File: config.mk
export PLATFORM = asap7
export DESIGN_NAME = rr_arbiter8
export DESIGN_NICKNAME = d
export VERILOG_FILES = /design/src/rtl/rr_arbiter8.sv
export SDC_FILE = /design/constraint.sdc
export NUM_CORES = 1
export LEC_CHECK = 0
export ABC_AREA = 1
export BUFFER_PORTS_ARGS = -buffer_cell BUFx2_ASAP7_75t_R
export CAP_MARGIN = 40
export CORE_MARGIN = 0.75
export CORE_UTILIZATION = 55
export CORNER = BC
export CTS_BUF_LIST = BUFx2_ASAP7_75t_R BUFx4_ASAP7_75t_R BUFx8_ASAP7_75t_R
export CTS_CLUSTER_DIAMETER = 20
export DETAILED_ROUTE_END_ITERATION = 7
export HOLD_SLACK_MARGIN = 2.0
export PLACE_DENSITY = 0.83
export SLEW_MARGIN = 20
export SYNTH_ARGS = -nofsm -noshare
export SYNTH_HDL_FRONTEND = slang
export SYNTH_SLANG_ARGS = --single-unit
File: constraint.sdc
# times in ps, capacitances in fF
create_clock -name clk -period 510 [get_ports clk]
set_clock_uncertainty 10 [all_clocks]
set_input_delay 102 -clock clk [delete_from_list [all_inputs] [get_ports clk]]
set_output_delay 102 -clock clk [all_outputs]
set_load 10 [all_outputs]
File: src/rtl/rr_arbiter8.sv
// rtl/rr_arbiter8.sv - 8-way fixed-priority / round-robin arbiter with hold timeout
module rr_arbiter8 #(
    parameter int MAX_HOLD = 15
) (
    input  logic       clk,
    input  logic       rst_n,
    input  logic       en,
    input  logic       mode,
    input  logic [7:0] req,
    input  logic       done,
    output logic [7:0] gnt,
    output logic [2:0] a,
    output logic       v,
    output logic       to
);

    localparam logic [0:0] IDLE  = 1'b0;
    localparam logic [0:0] GRANT = 1'b1;
    localparam logic [7:0] HOLD_LIMIT = 8'(MAX_HOLD);

    logic [0:0] state;
    logic [2:0] ptr;
    logic [7:0] cnt;

    logic [2:0] fp_idx;
    logic [2:0] rr_idx;
    logic [2:0] sel_idx;
    logic [2:0] probe;
    logic       rr_found;
    logic       any_req;
    logic       rel_normal;
    logic       rel_timeout;

    // Fixed priority: later (higher) indices overwrite earlier ones.
    always_comb begin
        fp_idx = 3'd0;
        for (int i = 0; i < 8; i++) begin
            if (req[i]) begin
                fp_idx = 3'(i);
            end
        end
    end

    // Round-robin: first asserted request at or above ptr, wrapping 7 -> 0.
    always_comb begin
        rr_idx   = 3'd0;
        rr_found = 1'b0;
        probe    = 3'd0;
        for (int i = 0; i < 8; i++) begin
            probe = ptr + 3'(i);
            if (!rr_found && req[probe]) begin
                rr_found = 1'b1;
                rr_idx   = probe;
            end
        end
    end

    always_comb begin
        any_req     = |req;
        sel_idx     = mode ? rr_idx : fp_idx;
        rel_normal  = done || !req[a] || !en;
        // A cooperative release in the limit cycle wins over the timeout.
        rel_timeout = !rel_normal && (cnt == HOLD_LIMIT);
    end

    always_ff @(posedge clk or negedge rst_n) begin
        if (!rst_n) begin
            state <= IDLE;
            ptr   <= 3'd0;
            cnt   <= 8'd0;
            gnt   <= 8'd0;
            a     <= 3'd0;
            v     <= 1'b0;
            to    <= 1'b0;
        end else begin
            case (state)
                IDLE: begin
                    to <= 1'b0;
                    if (en && any_req) begin
                        state <= GRANT;
                        gnt   <= 8'd1 << sel_idx;
                        a     <= sel_idx;
                        v     <= 1'b1;
                        cnt   <= 8'd1;
                    end else begin
                        gnt <= 8'd0;
                        a   <= 3'd0;
                        v   <= 1'b0;
                        cnt <= 8'd0;
                    end
                end
                GRANT: begin
                    if (rel_normal || rel_timeout) begin
                        state <= IDLE;
                        gnt   <= 8'd0;
                        a     <= 3'd0;
                        v     <= 1'b0;
                        cnt   <= 8'd0;
                        ptr   <= a + 3'd1;
                        to    <= rel_timeout;
                    end else begin
                        cnt <= cnt + 8'd1;
                        to  <= 1'b0;
                    end
                end
                default: begin
                    state <= IDLE;
                    gnt   <= 8'd0;
                    a     <= 3'd0;
                    v     <= 1'b0;
                    cnt   <= 8'd0;
                    to    <= 1'b0;
                end
            endcase
        end
    end

endmodule

# Word level (Yosys, flattened, before mapping)
# Cells that the tools add are included.
# W data, S select, Z words.
[word_totals]
reg_bits = 25
in_bits = 13
elab_cells = 110
[op_classes]
n_addsub = 9
order_cmp = 9
n_eq_ne = 2
n_shift = 1
mux = 57
bitwise_logic = 1
n_reduce_logical = 24
[op_table]
columns = ["cell", "n"]
rows = [
  ["$mux W3", 15],
  ["$lt A3 B4 Y1 const B", 9],
  ["$pmux W8 S2", 2],
  ["$bmux W1 S3", 9],
  ["$mux W8", 3],
  ["$mux W1", 22],
  ["$add A3 B3 Y3 const B", 4],
  ["$logic_not A1 Y1", 10],
  ["$logic_and A1 B1 Y1", 9],
  ["$add A8 B1 Y8 const B", 1],
  ["$eq A8 B4 Y1 const B", 1],
  ["$reduce_or A8 Y1", 1],
  ["$shl A1 B3 Y8 const A", 1],
  ["$add A3 B1 Y3 const B", 2],
  ["$add A3 B2 Y3 const B", 2],
  ["$pmux W1 S2", 3],
  ["$pmux W3 S2", 1],
  ["$mux W2", 2],
  ["$logic_or A1 B1 Y1", 3],
  ["$ne A2 B1 Y1 const B", 1],
  ["$reduce_and A2 Y1", 1],
  ["$not A1 Y1", 1],
]

# Logic depth before layout (Yosys ltp)
# Gate-level depths: netlist of the first run.
[logic_depth]
ltp_word = 28
depth_mapped = 17
mapped_depth_nobuf = 16

# Worst setup path after synthesis of the first run
# No wires, ideal clock.
[synth_timing]
path_type = "input-to-reg"
from = "input req[7]"
to = "register gnt[0]"
arrival_time_ps = 306.2
required_ps = 484.8
setup_slack_ps = 178.7
path_stages = 12
path_buffers = 1
cell_sequence = "BUFx2 -> NAND2x1 -> AOI21x1 -> OAI21x1 -> NAND2x1 -> NOR3x2 -> NAND3x2 -> NOR3x2 -> NAND2x1 -> NAND2x2 -> AO21x2 -> OAI21x1"
[synth_via]
elab_chain_cells = 28
elab_cells_between_ends = 61
classes_between = "1 x eq/ne; 1 x shift; 37 x mux; 22 x reduce/logical"
[synth_rtl]
columns = ["element", "line_no", "source"]
rows = [
  ["start, declared", "9", "input logic [7:0] req,"],
  ["$bmux W1 S3", "51", "if (!rr_found && req[probe]) begin"],
  ["$mux W1 (implied by the code)", "51", ""],
  ["$mux W1", "51", ""],
  ["$logic_not A1 Y1", "51", ""],
  ["$logic_and A1 B1 Y1", "51", ""],
  ["$mux W1", "51", ""],
  ["$logic_not A1 Y1", "51", ""],
  ["$logic_and A1 B1 Y1", "51", ""],
  ["(+12 left out)", "-", ""],
  ["$mux W1", "51", ""],
  ["$logic_not A1 Y1", "51", ""],
  ["$logic_and A1 B1 Y1", "51", ""],
  ["$mux W3", "51", ""],
  ["$mux W3", "60", "sel_idx = mode ? rr_idx : fp_idx;"],
  ["$shl A1 B3 Y8", "81", "gnt <= 8'd1 << sel_idx;"],
  ["$mux W8", "79", "if (en && any_req) begin"],
  ["$pmux W8 S2", "76", "case (state)"],
  ["end signal, assigned", "81", ""],
  ["end, declared", "11", "output logic [7:0] gnt,"],
]
# Parallel ways exist; a longest one is shown, timed or not. The select of a mux whose other input is x is not followed.
# A chain may end at the register's enable or synchronous reset.

# Worst setup path after layout of the first run
[layout_timing]
from = "register ptr[1]"
to = "register gnt[2]"
[layout_via]
elab_chain_cells = 28
elab_cells_between_ends = 56
classes_between = "7 x add/sub; 1 x shift; 34 x mux; 14 x reduce/logical"
[layout_rtl]
columns = ["element", "line_no", "source"]
rows = [
  ["start, declared", "22", "logic [2:0] ptr;"],
  ["start signal, assigned", "99", "ptr <= a + 3'd1;"],
  ["branches (longest 23 deep; another with $add A3 B1 Y3)", "-", ""],
  ["$mux W3 (*)", "51", ""],
  ["$mux W3 (*)", "60", ""],
  ["$shl A1 B3 Y8 (*)", "81", ""],
  ["$mux W8 (*)", "79", ""],
  ["$pmux W8 S2 (*)", "76", ""],
]
# Mark *: on every way between the ends. The select of a mux whose other input is x is not followed.

==> metrics.txt, run 1 <==
Avg Cell Area, Syn 0.1194 µm²; deepest clock path buffer count 2; Leakage between 0.02 and 0.025 µW; port buffer count 25; First DRT Iteration DRCs 48; share of cells above drive strength 1 0.2064; Post-synth top cells 56 x NAND2x1, 48 x INVx1, 37 x NOR2x1; commonest register cell after synthesis DFFASRHQNx1; top cells by area, synth DFFASRHQNx1 24%, NAND2x1 13%, OAI21x1 10%, NOR2x1 8.3%, AOI21x1 7.4%; Synth cell types 36; Finished Core Util 0.6073; hold_sp a[2]$_DFFE_PN0P_; share of the synthesized area in the top cell type 0.2420; Worst-path clk slew 33 ps; Post-Syn Instances 328; Post-CTS Resized 0; endpoints failing hold 0; Antenna Cells 0; final setup violating endpoints 0; nets around 390; FF/Latch Area 9.477 µm²; IR drop worst, VDD 0.003943 V; DRT Pass-1 Iters 4; worst slew pin tran 134.5 ps; Tot GR Track Use 0.08952; most common cell in the netlist NAND2x1; worst reg-to-reg setup slack 134 ps; DPL Wire Length 573.7 µm; CP Launch Type register; gpl congestion 0.5931; Max Transition Viols Final 0; first-pass GRT wire length 1.166 mm; worst endpoint required time around 520 ps; CTS Sinks 25; total CTS buffers 3; grt total ovfl 0; power per cell area approximately 20000 nW/µm²; RSZ-0062 raised after global routing no; Crit. Startpoint ptr[1]$_DFFE_PN0P_; PnR Total Power 852.9 µW; Warnings, synthesis 1; Die Y 9.938 µm; Rows 31; worst-path fanout max 14; post-route setup TNS 0 ps; Seq/Total Area, Yosys 0.2420; minimum clock period approximately 380 ps; CTS hold repair buffers 0; largest net degree at the start of global routing 26; vias per std cell 6.359; biggest area consumer among synthesized cells DFFASRHQNx1; Final period util 0.7364; CTS tree built; FF-to-FF Start ptr[1]$_DFFE_PN0P_; Fmax achieved 2.663 GHz; core area 70.51 µm²; Hold Path Class reg -> reg; Starting Density 0.5554; DIE AREA 98.76 µm²; Filler cells 373; total wire length 673 µm; Vias around 2800; async set-reset flop share out of synthesis 1.000; #FFs+latches synth 25; Layout area overhead 9.345%; status finished clean; htree depth 1; post-CTS setup buffer count 0; slew margin rel. 0.5797; final instance area 42.82 µm²; Crit. End Element register; area of the multi-input gates 25.65 µm²; placed instance area 42.52 µm²; WL/cell 1.547 µm; WS Path Type reg -> reg; num ports 26; Post-Syn Area a little under 40 µm²; Die X 9.938 µm; worst-skew pair later-pin latency 38 ps; Final ANT Viol Nets 0; vias in the first global route 2617; root buf cell BUFx2; WP data arrival 390 ps; # DRC 0; MaxCap Viol Count 0; Min Hold Slack 36.04 ps
cell usage in the layout (no fill, tap or decap), types with 2 or more instances in the layout:
master	synthesis	routed
INVx3	3	3
BUFx2	3	28
INVx2	2	2
NAND3x1	5	5
OR2x2	2	2
NOR3x2	2	2
OAI21x1	35	35
OAI22x1	2	2
OA21x2	5	5
NAND2x2	3	3
XOR2x2	8	8
NAND3x2	2	2
NOR2x2	3	3
AO221x1	3	3
AND2x2	12	12
NOR2x1	37	37
AOI21x1	25	25
INVx1	48	48
TIEHIx1	1	25
NAND2x1	56	56
OR4x1	4	4
DFFASRHQNx1	25	25
NOR3x1	2	2
AND3x1	9	9
AO21x1	17	17
layout make-up:
class                   instances  area share
clock buffers                   3    0.005107
multi-input cells             239      0.5989
repair buffers                 26     0.04460
flip-flops and latches         25      0.2213
well taps                      62     0.04222
clock inverters                 1    0.002043
tie cells                      25     0.02554
inverters                      54     0.06027
where the power goes:
| group | switching, µW | internal, µW | total [µW] |
|---|---|---|---|
| Combinational | 478 | 238 | 716 |
| Clock | 23.4 | 9.46 | 32.9 |
| Sequential | 30.3 | 74.0 | 104 |
sequential cells by signal, indices dropped and copies added (netlist names):
signal and count:
ptr 3, cnt 8, gnt 8, to 1
state 1, v 1, a 3
per-layer routing:
metal | routed length [µm] | up-vias | track usage | share of wire
M5 | 12 | 0 | 0.01296 | 0.018
M3 | 346 | 141 | 0.1879 | 0.51
M6 | 0 | 0 | 0 | 0
M7 | 0 | - | 0 | 0
M2 | 261 | 1495 | 0.2144 | 0.39
M1 | - | 1110 | - | -
M4 | 52 | 20 | 0.01614 | 0.077
worst paths after layout:
kind,end,cells after the start
worst max-delay path,gnt[2]$_DFFE_PN0P_,11
worst min-delay path,a[2]$_DFFE_PN0P_,1
worst max register to register,gnt[2]$_DFFE_PN0P_,11
worst min register to register,a[2]$_DFFE_PN0P_,1
max in group asynchronous,gnt[5]$_DFFE_PN0P_,1
min in group asynchronous,cnt[7]$_DFF_PN0_,1
through the flow:
step | instances | setup WS [ps]
2_1_floorplan | 352 | 178.7
3_3_place_gp | 431 | 147.0
3_5_place_dp | 431 | 140.9
4_1_cts | 435 | 136.2
5_1_grt | 435 | 119.9
6_report | 435 | 134.5
worst max-delay path, cell delays in order, from the launching register on:
cell and delay (ps):
DFFASRHQNx1 102, XNOR2x1 70, OA21x2 28, OAI21x1 13, NAND2x2 15, INVx3 12
NAND3x2 22, NOR3x2 19, NAND2x1 16, NAND2x2 10, AO21x2 26, OAI21x1 12
kinds of logic (layout without fill, tap and decap cells):
| family | count (synthesis) | count (layout) | share of synthesized area |
|---|---|---|---|
| flip-flops | 25 | 25 | 0.2420 |
| buffers and inverters | 63 | 84 | 0.1020 |
| other | 1 | 25 | 0.001117 |
| XOR/XNOR | 10 | 10 | 0.04133 |
| AO/OA/AOI/OAI | 89 | 89 | 0.2539 |
| AND/OR/NAND/NOR | 140 | 140 | 0.3596 |
Note: power is estimated with default switching activity, not from simulation.
==> run 2: changes to the inputs <==
Settings changed: ABC_AREA 1 to 0, PLACE_DENSITY 0.83 to 0.84.
Clock period 510 ps to 370 ps, I/O delays scaled along.
==> metrics.txt, run 2 <==
WP data arrival approximately 350 ps; Die Y 8.980 µm; CTS tree built; RSZ-0062 raised after global routing no; Antenna Cells 0; gpl congestion 0.6263; WS Path Type reg -> reg; #FFs+latches synth 25; top cells by area, synth DFFASRHQNx1 31%, NAND2x1 7.4%, OA211x2 7.2%, OR3x1 4.8%, INVx1 4.4%; root buf cell BUFx2; Hold Path Class in -> async; endpoints failing hold 0; final setup violating endpoints 0; CP Launch Type register; async set-reset flop share out of synthesis 1.000; biggest area consumer among synthesized cells DFFASRHQNx1; Post-CTS Resized 0; Layout area overhead 13.36%; Die X about 9 µm; status finished clean; Synth cell types 37; Tot GR Track Use 0.09138; share of cells above drive strength 1 0.3448; DIE AREA slightly above 80 µm²; worst slew pin tran 91.68 ps; Worst-path clk slew 31 ps; DPL Wire Length between 400 and 500 µm; minimum clock period 332.4 ps; vias per std cell 7.090; power per cell area 22920 nW/µm²; commonest non-fill, non-tap cell in the layout INVx1; deepest clock path buffer count 2; htree depth 1; Finished Core Util 0.6422; Post-Syn Area between 30 and 40 µm²; FF-to-FF Start ptr[1]$_DFFE_PN0P_; Seq/Total Area, Yosys 0.3079; most common cell in the netlist INVx1; commonest register cell after synthesis DFFASRHQNx1; Rows 27; Largest regs cnt (8), gnt (8); First DRT Iteration DRCs 31; Leakage 0.01783 µW; MaxCap Viol Count 0; placed instance area ~35 µm²; CTS Sinks 25; largest net degree at the start of global routing 32; most frequent cells in the layout 31 x INVx1, 28 x BUFx2, 26 x NAND2x1; IR drop worst, VDD 0.004539 V; port buffer count 25; post-CTS setup buffer count 0; Warnings, synthesis 1; num ports 26; post-route setup TNS 0 ps; Max Transition Viols Final 0; core area 54.33 µm²; worst-path fanout max 11; Final period util 0.8984; share of the synthesized area in the top cell type 0.3079; Crit. Startpoint ptr[1]$_DFFE_PN0P_; Post-synth top cells 31 x INVx1, 26 x NAND2x1, 25 x DFFASRHQNx1; DRT Pass-1 Iters 3; Crit. End Element register; first-pass GRT wire length 945 µm; nets 304; # DRC 0; Fmax achieved 3.008 GHz; final instance area 34.89 µm²; Vias 2439; total wire length approximately 600 µm; vias in the first global route 2146; slew margin rel. 0.7135; Post-Syn Instances 244; worst endpoint required time 392 ps; Starting Density 0.5666; grt total ovfl 0; total CTS buffers 3; Avg Cell Area, Syn roughly 0.13 µm²; Final ANT Viol Nets 0; worst-skew pair later-pin latency approximately 37 ps; CTS hold repair buffers 0; WL/cell 1.703 µm
==> run 2: cell types whose count changed in the layout (fill, tap and decap cells not counted), sizes merged, moves of 6 or more <==
cell / before / now
OR3: 0 / 18
AO21: 18 / 11
INV: 55 / 34
OA21: 5 / 13
OAI21: 35 / 5
NAND2: 59 / 27
NAND3: 7 / 1
AOI21: 25 / 1
AO32: 0 / 12
NOR2: 40 / 11
OA211: 1 / 19
==> run 2: routing by layer <==
layer | wire [µm] | track usage | vias up | share of wire
M1 | - | - | 933 | -
M2 | 194 | 0.2047 | 1298 | 0.33
M3 | 309 | 0.2001 | 188 | 0.53
M4 | 67 | 0.01312 | 20 | 0.11
M5 | 14 | 0.02148 | 0 | 0.024
M6 | 0 | 0 | 0 | 0
M7 | 0 | 0 | - | 0
==> run 2: metrics by stage <==
stage	power (µW)	worst slack, ps	cells	hold WS (ps)
floorplan	695.3	73.27	268	36.99
global placement	749.2	43.77	340	36.45
detailed placement	752.6	41.88	340	36.64
CTS	794.5	40.49	344	34.39
global route	825.9	29.73	344	32.42
finish	799.8	37.60	344	33.35
==> run 2: kinds of logic (layout without fill, tap and decap cells) <==
logic type | count (synthesis) | after routing | synth area share
compound gates | 76 | 76 | 0.2937
xor+xnor | 9 | 9 | 0.04690
buf+inv | 42 | 64 | 0.07532
flops | 25 | 25 | 0.3079
other cells | 1 | 25 | 0.001421
simple gates | 91 | 91 | 0.2748
==> run 2: critical path, stage by stage, from the launching register on <==
cell and delay (ps):
DFFASRHQNx1 70, INVx2 26, OA211x2 41, OR3x1 28
AND4x2 22, AND3x1 16, AO32x2 30, OA211x2 28
OR3x1 29, AO32x1 26
==> run 2: worst paths after layout <==
| check | endpoint | slack (ps) | cells after the start |
|---|---|---|---|
| min in group clk | gnt[0]$_DFFE_PN0P_ | 37 | 2 |
| worst max register to register | gnt[5]$_DFFE_PN0P_ | 38 | 9 |
| worst max-delay path | gnt[5]$_DFFE_PN0P_ | 38 | 9 |
| worst min-delay path | cnt[4]$_DFF_PN0_ | 33 | 1 |
| max in group asynchronous | gnt[0]$_DFFE_PN0P_ | 296 | 1 |
| worst min register to register | gnt[0]$_DFFE_PN0P_ | 37 | 2 |
==> run 2: cell type report <==
class | instances | area (µm²)
Clock inverter | 1 | 0.05832
Sequential cell | 25 | 9.477
Tap cell | 54 | 1.575
Fill cell | 277 | 19.44
Inverter | 33 | 1.473
Timing Repair Buffer | 27 | 2.056
Tie cell | 25 | 1.094
Multi-Input combinational cell | 176 | 18.94
Clock buffer | 3 | 0.2187
==> run 2: power by group <==
group	internal (µW)	total (µW)	switching (µW)
clock	12.1	41.3	29.2
sequential	99.8	128	28.0
combinational	276	631	355
